==> config.mk <==
export PLATFORM = ihp-sg13g2
export DESIGN_NAME = uart_rx_cmd
export DESIGN_NICKNAME = d
export VERILOG_FILES = /design/src/rtl/uart_rx_cmd.sv
export SDC_FILE = /design/constraint.sdc
export NUM_CORES = 1
export LEC_CHECK = 0
export BUFFER_PORTS_ARGS = -buffer_cell sg13g2_buf_2
export CAP_MARGIN = 20
export CORE_AREA = 24 24 125 128
export CTS_CLUSTER_SIZE = 8
export DETAILED_ROUTE_END_ITERATION = 8
export DIE_AREA = 0 0 149 152
export MAX_ROUTING_LAYER = Metal4
export PLACE_DENSITY = 0.69
export SLEW_MARGIN = 15
export SYNTH_ARGS = -nofsm -noshare
export SYNTH_HDL_FRONTEND = slang
export SYNTH_SLANG_ARGS = --single-unit
==> constraint.sdc <==
create_clock -name clk -period 3.4 [get_ports clk]
set_input_delay 0.51 -clock clk [delete_from_list [all_inputs] [get_ports clk]]
set_output_delay 0.51 -clock clk [all_outputs]
set_load 0.01 [all_outputs]
==> src/rtl/uart_rx_cmd.sv <==
// uart_rx_cmd: 16x oversampling 8N1 UART receiver for the command path.
// Each good frame yields a one-cycle rx_done pulse and a one-cycle byte on
// cmd_data (00 otherwise); a low stop bit yields a one-cycle frame_err pulse.
module uart_rx_cmd #(
  parameter int CLK_FREQ = 100_000_000,
  parameter int BAUD     = 9600,
  parameter int OVS      = 16
) (
  input  logic       clk,
  input  logic       rst,
  input  logic       rx,
  output logic [7:0] rx_data,
  output logic       rx_done,
  output logic [7:0] cmd_data,
  output logic       frame_err
);

  localparam int DIV = CLK_FREQ / (BAUD * OVS);
  localparam int DW  = (DIV > 1) ? $clog2(DIV) : 1;
  localparam logic [DW-1:0] DIV_LAST = DW'(DIV - 1);

  typedef enum logic [2:0] {
    IDLE,
    START,
    DATA,
    STOP,
    WAIT_HI
  } state_t;

  logic          rx_m, rx_s;
  logic [DW-1:0] div_cnt;
  logic          tick;

  state_t     state, state_nxt;
  logic [3:0] tcnt, tcnt_nxt;
  logic [2:0] bcnt, bcnt_nxt;
  logic [7:0] shreg, shreg_nxt;
  logic [7:0] rx_data_nxt, cmd_data_nxt;
  logic       rx_done_nxt, frame_err_nxt;

  // Two-flop synchroniser on the asynchronous line; resets to the idle level.
  // NOTE: sequential state uses non-blocking assignments so every flop samples
  // pre-edge values, which is what makes the second stage a real second flop.
  always_ff @(posedge clk or posedge rst) begin
    if (rst) begin
      rx_m <= 1'b1;
      rx_s <= 1'b1;
    end else begin
      rx_m <= rx;
      rx_s <= rx_m;
    end
  end

  // Free-running 16x baud tick divider; never cleared by the FSM.
  always_ff @(posedge clk or posedge rst) begin
    if (rst)                   div_cnt <= '0;
    else if (div_cnt == DIV_LAST) div_cnt <= '0;
    else                       div_cnt <= div_cnt + DW'(1);
  end

  assign tick = (div_cnt == DIV_LAST);

  // State, counters, shift register and registered outputs.
  always_ff @(posedge clk or posedge rst) begin
    if (rst) begin
      state     <= IDLE;
      tcnt      <= '0;
      bcnt      <= '0;
      shreg     <= '0;
      rx_data   <= '0;
      cmd_data  <= '0;
      rx_done   <= 1'b0;
      frame_err <= 1'b0;
    end else begin
      state     <= state_nxt;
      tcnt      <= tcnt_nxt;
      bcnt      <= bcnt_nxt;
      shreg     <= shreg_nxt;
      rx_data   <= rx_data_nxt;
      cmd_data  <= cmd_data_nxt;
      rx_done   <= rx_done_nxt;
      frame_err <= frame_err_nxt;
    end
  end

  // Next-state and output decode; pulse outputs default low so they last one clk.
  always_comb begin
    // NOTE: every variable gets a default first so no path can infer a latch.
    state_nxt     = state;
    tcnt_nxt      = tcnt;
    bcnt_nxt      = bcnt;
    shreg_nxt     = shreg;
    rx_data_nxt   = rx_data;
    cmd_data_nxt  = 8'h00;
    rx_done_nxt   = 1'b0;
    frame_err_nxt = 1'b0;

    unique case (state)
      IDLE: begin
        if (!rx_s) begin
          state_nxt = START;
          tcnt_nxt  = '0;
        end
      end

      START: begin
        if (tick) begin
          if (tcnt == 4'd7) begin
            // Mid start bit: still low means a real frame, otherwise a glitch.
            if (!rx_s) begin
              state_nxt = DATA;
              tcnt_nxt  = '0;
              bcnt_nxt  = '0;
            end else begin
              state_nxt = IDLE;
            end
          end else begin
            tcnt_nxt = tcnt + 4'd1;
          end
        end
      end

      DATA: begin
        if (tick) begin
          if (tcnt == 4'd15) begin
            // Right shift: the first (LSB) bit ends up in bit 0 after eight.
            shreg_nxt = {rx_s, shreg[7:1]};
            tcnt_nxt  = '0;
            if (bcnt == 3'd7) state_nxt = STOP;
            else              bcnt_nxt  = bcnt + 3'd1;
          end else begin
            tcnt_nxt = tcnt + 4'd1;
          end
        end
      end

      STOP: begin
        if (tick) begin
          if (tcnt == 4'd15) begin
            if (rx_s) begin
              rx_data_nxt  = shreg;
              cmd_data_nxt = shreg;
              rx_done_nxt  = 1'b1;
              state_nxt    = IDLE;
            end else begin
              frame_err_nxt = 1'b1;
              state_nxt     = WAIT_HI;
            end
          end else begin
            tcnt_nxt = tcnt + 4'd1;
          end
        end
      end

      WAIT_HI: begin
        // A held-low line (break) must not be parsed as a stream of frames.
        if (rx_s) state_nxt = IDLE;
      end

      default: state_nxt = IDLE;
    endcase
  end

endmodule
==> results of run 1 <==
[worst reg2reg max path, stage delays in order, from the launching register on]
cell	delay, ns
dfrbpq_1	0.27
nand4_1	0.33
nor4_2	0.36
buf_1	0.22
mux2_1	0.19
[placed cells by master, fill, tap and decap left out, types with 9 or more instances in the layout]
master / instances
buf_4: 9
buf_2: 20
inv_1: 13
nor2_1: 14
buf_1: 11
nand3_1: 10
dfrbpq_1: 48
and2_1: 11
nand2_1: 10
mux2_1: 17
o21ai_1: 14
[power breakdown]
part	internal, mW	total [mW]	switching [mW]
Sequential	0.803	0.830	0.0266
Combinational	0.0773	0.208	0.131
Clock	0.0972	0.212	0.114
[stage by stage]
stage / worst slack, ns / instance area, sq um / util / hold WS, ns / total power [mW]
2_1_floorplan: 1.84 / 3980 / - / 0.184 / 1.00
5_1_grt: 1.77 / 4310 / 0.435 / 0.202 / 1.31
6_report: 1.93 / 4310 / 0.435 / 0.197 / 1.25
3_3_place_gp: 1.95 / 4170 / 0.421 / 0.186 / 1.04
3_5_place_dp: 1.90 / 4170 / 0.421 / 0.186 / 1.04
4_1_cts: 1.87 / 4310 / 0.435 / 0.199 / 1.26
[sequential cells by signal (all words and copies together) (netlist names), 3 cells and up]
register	count
tcnt	4
div_cnt	10
bcnt	3
rx_data	8
state	3
cmd_data	8
shreg	8
[cell type report]
| cell class | instances | area, sq um | area share |
|---|---|---|---|
| repair buffers | 31 | 261 | 0.0607 |
| flip-flops and latches | 48 | 2350 | 0.546 |
| multi-input cells | 135 | 1490 | 0.346 |
| clock buffers | 9 | 131 | 0.0303 |
| inverters | 13 | 70.8 | 0.0164 |
[final timing paths]
path                              end  slack [ns]  depth (start not counted)
min in group asynchronous  div_cnt[8]        0.64                          2
max reg2reg                rx_data[5]        1.93                          4
max in group asynchronous    state[0]        2.24                          4
max                        rx_data[5]        1.93                          4
min reg2reg                      rx_s        0.20                          0
min                              rx_s        0.20                          0
[metal layers]
metal | share of wire | global-route usage | vias to the layer above | wire length (um)
Metal4 | 0.016 | 0 | 0 | 94
Metal5 | 0 | - | - | 0
Metal3 | 0.49 | 0.0652 | 32 | 2850
Metal1 | - | - | 815 | -
Metal2 | 0.50 | 0.0875 | 700 | 2920
[kinds of logic (layout without fill, tap and decap cells)]
| family | after synthesis | count (layout) | share of synthesized area |
|---|---|---|---|
| multiplexers | 17 | 17 | 0.0775 |
| AO/OA/AOI/OAI | 24 | 24 | 0.0578 |
| buffers and inverters | 19 | 53 | 0.0351 |
| AND/OR/NAND/NOR | 85 | 85 | 0.206 |
| flip-flops | 48 | 48 | 0.590 |
| XOR/XNOR | 9 | 9 | 0.0328 |
==> key figures, run 1 <==
Clocking
  – Clock Sinks: 48
  – CTS Buf Count: 9
  – H-tree depth: 3
  – Clk slew on worst S/H paths: 0.05 ns
  – TritonCTS clock tree: built
  – Cts-stage hold buffer count: 0
  – Worst-skew pair later-pin latency: 0.23 ns
  – Post-CTS setup buffer count: 0
  – Root Buffer: buf_4
  – PostCTS Resize Cnt: 0
  – Clock buffer depth: 2

Setup path
  – CP Max Fanout: 8
  – CP Buf/Inv Count: 1
  – Req. time, crit path: 3.51 ns
  – Startpoint types: flop
  – Largest stage delay on the critical path: 0.36 ns
  – Worst r2r src: tcnt[0]
  – Setup CP Type: flop to flop
  – Slowest-stage cell, CP: nor4_2
  – Crit path max-delay family: simple AND/OR/NAND/NOR gates
  – Arrival @ worst endpoint: 1.59 ns
  – Worst Setup End Kind: flop
  – Crit. Startpoint: tcnt[0]
  – Worst path cell trace: nand4_1, nor4_2, buf_1, mux2_1

Synth
  – Post-Syn Area: 0.00398 sq mm
  – YS warnings: 1
  – Post-Syn Nets: 205
  – Leading area contributor after synthesis: dfrbpq_1
  – Mapped Cells: 202
  – Main area contributors after synthesis: dfrbpq_1 59%, mux2_1 7.7%, o21ai_1 3.2%, nor2_1 2.6%, and2_1 2.5%
  – Seq/Total Area, Yosys: 0.590
  – Top cell type's share of synthesized area: 0.590
  – Top_reg_cell synth: dfrbpq_1
  – Mapped Avg Cell Area: 19.7 sq um
  – Most frequent cell after synthesis: dfrbpq_1
  – Yosys reg bits: 48
  – Post-synthesis cell type count: 29
  – Commonest cells in the netlist: 48 x dfrbpq_1, 17 x mux2_1, 14 x nor2_1, 14 x o21ai_1, 13 x inv_1

Finish
  – Syn-to-layout area delta: 8.11%
  – Diode count: 0
  – Layout cell share with drive strength beyond 1: 0.131
  – Fill cell total of the finished layout: 586
  – Finished Layout Cells: 236
  – Fin nets: 241

Route
  – Detail Route Antenna Nets: 0
  – Drt pass-1 iters: 4
  – Final wirelength: 5.87 mm
  – DR iter-0 viols: 70
  – Per-cell routed wire length: 24.9 um
  – DR vias/cell: 6.56
  – Total number of vias: 1,547
  – DRC: 0

Die
  – N_taps: 0
  – Die area: 0.0226 sq mm
  – DIE WIDTH: 149 um
  – Initial core utilization: 0.402
  – Rows: 26
  – I/O pin count: 21
  – Die Y: 152 um
  – Core Region: 0.00991 sq mm

STA
  – Final setup fails: 0
  – Max-slew headroom: 0.872
  – Maximum clock rate: 678 MHz
  – Final Hold Viols: 0
  – RSZ-0062 raised after global routing: false
  – Worst-Margin Slew: 0.320 ns
  – Setup TNS: 0 ns
  – Pins Over Slew Limit: 0
  – Fin Clk Skew: 0.00812 ns
  – Max-fanout violation count: 0
  – Period minus WS final: 1.47 ns
  – Final cycle utilization of the critical path: 0.434

Global routing
  – Antenna violations before repair: 0
  – Vias in the first global route: 1,624
  – Grt ovf: 0
  – Maximum number of pins on one net before global-route repair: 9
  – Total GRT Usage: 0.0520
  – First-pass GRT wire length: 9.69 mm

Power and ir drop
  – Power per cell area: 290 mW/mm^2
  – Max VDD drop: 3.52 mV
  – Leakage: 370 nW

Worst hold path
  – Hold Path Class: flop to flop
  – Worst hold start: rx_m

Outcome
  – Status: complete, no violations

Place
  – Post-Place Cells: 227
  – GP Congestion: 0.617
  – # port buffers: 20
  – Post-DP HPWL: 4.34 mm

Job
  – Max-Cap Viols: 0
(Power assumes the default switching activity.)
==> run 2, diff against run 1 <==
--- a/config.mk
+++ b/config.mk
@@ -5,14 +5,15 @@
 export SDC_FILE = /design/constraint.sdc
 export NUM_CORES = 1
 export LEC_CHECK = 0
+export ABC_AREA = 1
 export BUFFER_PORTS_ARGS = -buffer_cell sg13g2_buf_2
 export CAP_MARGIN = 20
-export CORE_AREA = 24 24 125 128
+export CORE_AREA = 24 24 126 129
 export CTS_CLUSTER_SIZE = 8
 export DETAILED_ROUTE_END_ITERATION = 8
-export DIE_AREA = 0 0 149 152
+export DIE_AREA = 0 0 150 153
 export MAX_ROUTING_LAYER = Metal4
-export PLACE_DENSITY = 0.69
+export PLACE_DENSITY = 0.71
 export SLEW_MARGIN = 15
 export SYNTH_ARGS = -nofsm -noshare
 export SYNTH_HDL_FRONTEND = slang
==> constraint.sdc (replaced) <==
create_clock -name clk -period 1.2 [get_ports clk]
set_input_delay 0.18 -clock clk [delete_from_list [all_inputs] [get_ports clk]]
set_output_delay 0.18 -clock clk [all_outputs]
set_load 0.01 [all_outputs]
==> run 2 against run 1 <==
  * Critical path depth increased by 6
  * Via count increased by 8.3%
  * Total power increased to 2.8 times the previous value
  * Count of clock-buffer cells in the layout unchanged
  * Critical path type unchanged
==> key figures, run 2 <==
Die
  – N_taps: 0 (unchanged)
  – Die area: 0.0230 sq mm (+1.3%)
  – DIE WIDTH: 150 um (+0.67%)
  – Initial core utilization: 0.386 (-0.0161)
  – Rows: 27 (+3.8%)
  – Die Y: 153 um (+0.66%)
  – Core Region: 0.0104 sq mm (+4.8%)
  – I/O pin count: 21 (unchanged)

Clocking
  – Clk slew on worst S/H paths: 0.05 ns (about the same)
  – Clock buffer depth: 2 (unchanged)
  – Root Buffer: buf_4
  – TritonCTS clock tree: built
  – CTS Buf Count: 9 (unchanged)
  – Worst-skew pair later-pin latency: 0.23 ns (about the same)
  – H-tree depth: 3 (unchanged)
  – Clock Sinks: 48 (unchanged)

Setup path
  – CP Max Fanout: 4 (-4)
  – Reg-to-reg slack, setup: 0.06 ns (-1.87 ns)
  – Cell count of the worst reg-to-reg path: 10 (+6)
  – Capture point of the worst reg-to-reg path: state[2]
  – Worst Setup End Kind: flop
  – Arrival @ worst endpoint: 1.26 ns (-0.33 ns)
  – Crit. Startpoint: div_cnt[2]
  – Req. time, crit path: 1.32 ns (-2.19 ns)
  – Worst r2r src: div_cnt[2]
  – Startpoint types: flop
  – Setup CP Type: flop to flop

Finish
  – Fin nets: 306 (+27%)
  – Max reg flops: 10 (unchanged)
  – Commonest non-fill, non-tap cell in the layout: nand2_1
  – Layout cell share with drive strength beyond 1: 0.249 (+0.118)
  – Diode count: 0 (unchanged)
  – Commonest non-fill, non-tap cells in the layout: 46 x nand2_1, 42 x dfrbpq_1, 27 x inv_1, 27 x buf_1, 24 x buf_2
  – Reg with most FFs: div_cnt
  – Syn-to-layout area delta: 14.3%

Synth
  – Post-Syn Nets: 244 (+19%)
  – Top cell type's share of synthesized area: 0.587 (-0.00375)
  – Most frequent cell after synthesis: nand2_1
  – Seq/Total Area, Yosys: 0.587 (-0.00375)
  – Commonest cells in the netlist: 50 x nand2_1, 48 x dfrbpq_1, 28 x inv_1
  – Mapped Cells: 241 (+19%)
  – Yosys reg bits: 48 (unchanged)
  – Post-synthesis cell type count: 23 (-21%)
  – Top_reg_cell synth: dfrbpq_1
  – Post-Syn Area: 0.00401 sq mm (+0.64%)
  – YS warnings: 1 (unchanged)
  – Mapped Avg Cell Area: 16.6 sq um (-16%)
  – Main area contributors after synthesis: dfrbpq_1 59%, nand2_1 9.1%, o21ai_1 5.2%, nor2_1 4.7%, inv_1 3.8%
  – Leading area contributor after synthesis: dfrbpq_1

Worst hold path
  – Hold Path Class: input port to flop
  – Hold Path End: rx_m
  – Hold Crit Depth: 2 (+2)
  – Worst hold start: rx

Power and ir drop
  – Leakage: 379 nW (+2.5%)
  – Max VDD drop: 4.79 mV (+36%)
  – Power per cell area: 757 mW/mm^2 (+160%)

Route
  – Total number of vias: 1,675 (+8.3%)
  – DR iter-0 viols: 64 (-8.6%)
  – DR vias/cell: 5.56 (-15%)
  – Detail Route Antenna Nets: 0 (unchanged)
  – Per-cell routed wire length: 19.9 um (-20%)
  – Drt pass-1 iters: 4 (unchanged)
  – DRC: 0 (unchanged)
  – Final wirelength: 5.98 mm (+1.9%)

Global routing
  – Maximum number of pins on one net before global-route repair: 9 (unchanged)
  – Total GRT Usage: 0.0501 (-0.00193)
  – First-pass GRT wire length: 9.49 mm (-2.1%)
  – Grt ovf: 0 (unchanged)
  – Antenna violations before repair: 0 (unchanged)
  – Vias in the first global route: 1,676 (+3.2%)

STA
  – Worst-Margin Slew: 0.224 ns (-0.0959 ns)
  – Final Hold Viols: 0 (unchanged)
  – Final worst-path setup slack: 0.0579 ns (-1.87 ns)
  – Final setup fails: 0 (unchanged)
  – Maximum clock rate: 876 MHz (+29%)
  – Fin Clk Skew: 0.00749 ns (-0.000625 ns)
  – Pins Over Slew Limit: 0 (unchanged)
  – Setup TNS: 0 ns (unchanged)
  – Final cycle utilization of the critical path: 0.952 (+0.518)
  – Max-fanout violation count: 0 (unchanged)
  – Period minus WS final: 1.14 ns (-0.332 ns)
  – Max-slew headroom: 0.911 (+0.0382)
  – Hold WS: 0.0594 ns (-0.138 ns)
  – RSZ-0062 raised after global routing: true

Place
  – # port buffers: 20 (unchanged)
  – GP Congestion: 0.549 (-11%)
  – Post-DP HPWL: 4.52 mm (+4.1%)
  – Place WS: 0.0314 ns (-1.87 ns)

Job
  – Max-Cap Viols: 0 (unchanged)

Outcome
  – Status: complete, no violations
==> run 2: cell types whose count changed after synthesis, moves of 9 or more <==
cell | before | now
mux2_1 | 17 | 0
nand2_1 | 10 | 50
and2_1 | 11 | 0
o21ai_1 | 14 | 23
nor2_1 | 14 | 26
inv_1 | 13 | 28
==> run 2: per-stage QoR <==
stage,std cells,total power [mW],cell area [sq um],utilization
CTS,295,3.44,4460,0.430
detailed placement,286,2.85,4330,0.417
floorplan,241,2.74,4010,-
global route,301,3.62,4580,0.441
finish,301,3.47,4580,0.441
global placement,286,2.83,4330,0.417
==> run 2: cell families after synthesis <==
family / Yosys count / share of synthesized area
AOI/OAI and AO/OA: 31 / 0.0706
xor gates and xnor gates: 7 / 0.0254
buffers and inverters: 38 / 0.0729
DFF: 48 / 0.587
and+or+nand+nor: 117 / 0.244
==> run 2: final cells by class <==
class | instances | area, sq um
clock buffer | 9 | 131
fill | 635 | 5800
inverter | 33 | 194
multi-input combinational | 155 | 1410
sequential | 48 | 2360
timing repair buffer | 56 | 486
==> run 2: metal layers <==
layer   vias up  track usage  routed length (um)
Metal1      923            -                   -
Metal3       29       0.0582                2380
Metal2      723       0.0901                3510
Metal5        -            -                   0
Metal4        0            0                  92
==> run 2: worst max-delay path by stage <==
stage	slack, ns	endpoint	cells past startpoint
2_1_floorplan	0.17	rx_data[1]	10
3_3_place_gp	0.06	rx_data[3]	9
3_5_place_dp	0.03	rx_data[0]	10
4_1_cts	0.0002	rx_data[7]	10
5_1_grt	-0.03	state[2]	10
6_report	0.06	state[2]	10
==> run 2: where the power goes <==
| part | internal, mW | switching (mW) |
|---|---|---|
| Clock | 0.276 | 0.322 |
| Sequential | 2.28 | 0.0561 |
| Combinational | 0.193 | 0.341 |
==> run 2: critical path, cell delays in order (launching register included) <==
cell and delay (ns):
dfrbpq_2 0.20, inv_4 0.03, nand2_2 0.04, nand2b_1 0.09, nor3_2 0.15, buf_2 0.13
nor2_1 0.03, nor2_1 0.14, nand2_2 0.12, nand2_2 0.04, nand2b_1 0.05
==> run 2: repair_timing <==
item,CTS,global route
endpoints found under the setup margin,0,28
resized for setup,0,20
setup buffers,0,6
hold buffers,0,0
==> run 3, diff against run 2 <==
--- a/config.mk
+++ b/config.mk
@@ -14,6 +14,7 @@
 export DIE_AREA = 0 0 150 153
 export MAX_ROUTING_LAYER = Metal4
 export PLACE_DENSITY = 0.71
+export REMOVE_ABC_BUFFERS = 1
 export SLEW_MARGIN = 15
 export SYNTH_ARGS = -nofsm -noshare
 export SYNTH_HDL_FRONTEND = slang
==> run 3 against run 2 <==
  * Via count decreased by 2.0%
  * Utilization increased by 0.24 points
  * Register-to-register slack got worse by 0.03 ns
  * Highest routed layer unchanged
==> key figures, run 3 (synthesized netlist as in run 2, its figures left out) <==
Die
  – Rows: 27 (unchanged)
  – Initial core utilization: 0.386 (unchanged)
  – N_taps: 0 (unchanged)
  – Core Region: 0.0104 sq mm (unchanged)
  – DIE WIDTH: 150 um (unchanged)
  – Die area: 0.0230 sq mm (unchanged)
  – Die Y: 153 um (unchanged)
  – I/O pin count: 21 (unchanged)

Place
  – GP Congestion: 0.553 (+0.80%)
  – Place WS: -0.0210 ns (-0.0524 ns)
  – Placed cell area: 0.00430 sq mm (-0.63%)
  – # port buffers: 20 (unchanged)
  – Post-DP HPWL: 4.49 mm (-0.53%)

Global routing
  – Grt ovf: 0 (unchanged)
  – First-pass GRT wire length: 9.61 mm (+1.3%)
  – Maximum number of pins on one net before global-route repair: 9 (unchanged)
  – Antenna violations before repair: 0 (unchanged)
  – Vias in the first global route: 1,641 (-2.1%)
  – Total GRT Usage: 0.0510 (+0.000902)

Finish
  – Layout cell share with drive strength beyond 1: 0.266 (+0.0168)
  – Final Util: 0.444 (+0.00245)
  – Post-route cell area: 0.00461 sq mm (+0.55%)
  – Syn-to-layout area delta: 14.9%
  – Fill cell total of the finished layout: 623 (-1.9%)
  – Diode count: 0 (unchanged)
  – Commonest non-fill, non-tap cells in the layout: 44 x nand2_1, 44 x dfrbpq_1, 28 x inv_1, 25 x buf_2, 23 x o21ai_1
  – Fin nets: 302 (-1.3%)
  – Max reg flops: 10 (unchanged)
  – Reg with most FFs: div_cnt

STA
  – Worst-Margin Slew: 0.217 ns (-0.00647 ns)
  – Final setup fails: 0 (unchanged)
  – Fin Clk Skew: 0.00520 ns (-0.00229 ns)
  – Max-fanout violation count: 0 (unchanged)
  – Final Hold Viols: 0 (unchanged)
  – Pins Over Slew Limit: 0 (unchanged)
  – Final cycle utilization of the critical path: 0.973 (+0.0210)
  – Setup TNS: 0 ns (unchanged)
  – Period minus WS final: 1.17 ns (+0.0252 ns)
  – Maximum clock rate: 857 MHz (-2.2%)
  – Max-slew headroom: 0.913 (+0.00258)
  – Final worst-path setup slack: 0.0327 ns (-0.0252 ns)
  – RSZ-0062 raised after global routing: true

Setup path
  – Worst Setup End Kind: flop
  – Cell count of the worst reg-to-reg path: 9 (-1)
  – Setup CP Type: flop to flop
  – CP Max Fanout: 6 (+2)
  – Startpoint types: flop
  – Arrival @ worst endpoint: 1.26 ns (about the same)
  – Req. time, crit path: 1.29 ns (-0.03 ns)

Worst hold path
  – Hold Path Class: input port to flop
  – Hold Crit Depth: 2 (unchanged)

Clocking
  – Clk slew on worst S/H paths: 0.04 ns (about the same)
  – Cts-stage hold buffer count: 0 (unchanged)
  – TritonCTS clock tree: built
  – CTS Buf Count: 9 (unchanged)
  – Clock Sinks: 48 (unchanged)
  – Root Buffer: buf_4
  – Clock buffer depth: 2 (unchanged)
  – Worst-skew pair later-pin latency: 0.23 ns (about the same)
  – H-tree depth: 3 (unchanged)

Outcome
  – Status: complete, no violations

Job
  – Max-Cap Viols: 0 (unchanged)

Power and ir drop
  – Max VDD drop: 8.87 mV (+85%)
  – Overall power: 3.46 mW (-0.14%)
  – Leakage: 383 nW (+1.0%)
  – Power per cell area: 752 mW/mm^2 (-0.69%)

Route
  – DR vias/cell: 5.53 (-0.71%)
  – Drt pass-1 iters: 4 (unchanged)
  – Total number of vias: 1,641 (-2.0%)
  – WL Metal2: 3.72 mm (+6.1%)
  – Final wirelength: 6.09 mm (+1.8%)
  – Detail Route Antenna Nets: 0 (unchanged)
  – DR iter-0 viols: 55 (-14%)
  – Metal3 routed WL: 2.28 mm (-4.5%)
  – Per-cell routed wire length: 20.5 um (+3.1%)
  – DRC: 0 (unchanged)
  – Metal4 routed WL: 90 um (-2.2%)
-- run 3: where the power goes --
part | total, mW | switching (mW) | internal, mW
Combinational | 0.542 | 0.344 | 0.197
Sequential | 2.33 | 0.0498 | 2.28
Clock | 0.594 | 0.318 | 0.275
Total | 3.46 | 0.712 | 2.75
-- run 3: area by class of cell --
type / instances / area (sq um) / area share
clock buffers: 9 / 131 / 0.0284
inverters: 33 / 196 / 0.0425
multi-input cells: 155 / 1430 / 0.310
repair buffers: 52 / 492 / 0.107
flip-flops and latches: 48 / 2360 / 0.512
-- run 3: repair_timing --
action,CTS,global route
setup buffers,1,6
pin swaps,0,8
endpoints found under the setup margin,9,35
gates resized for setup,1,28
-- run 3: metrics by stage --
| stage | instances | hold WS (ns) |
|---|---|---|
| global route | 297 | 0.0298 |
| CTS | 291 | 0.0443 |
| floorplan | 236 | 0.184 |
| finish | 297 | 0.0571 |
| global placement | 281 | 0.186 |
| detailed placement | 281 | 0.188 |
-- run 3: path summary, 6_finish.rpt --
check	slack (ns)	to	start
setup / recovery	0.03	rx_data[3]	div_cnt[2]
hold / removal	0.06	rx_m	rx
setup reg to reg	0.03	rx_data[3]	div_cnt[2]
hold reg to reg	0.20	rx_s	rx_m
max in group asynchronous	0.63	rx_done	rst
min in group asynchronous	0.28	rx_data[5]	rst
-- run 3: worst max-delay path, stage by stage (launching register included) --
cell      delay (ns)
dfrbpq_2        0.20
inv_4           0.03
nand2_2         0.05
nand2b_1        0.10
nor3_2          0.15
buf_2           0.13
nand3_1         0.09
buf_4           0.11
buf_8           0.08
o21ai_1         0.10
-- run 3: layer usage --
metal,global-route usage,part of all wire,vias to the layer above
Metal1,-,-,909
Metal2,0.101,0.61,710
Metal3,0.0521,0.37,22
Metal4,0,0.015,0
Metal5,-,0,-
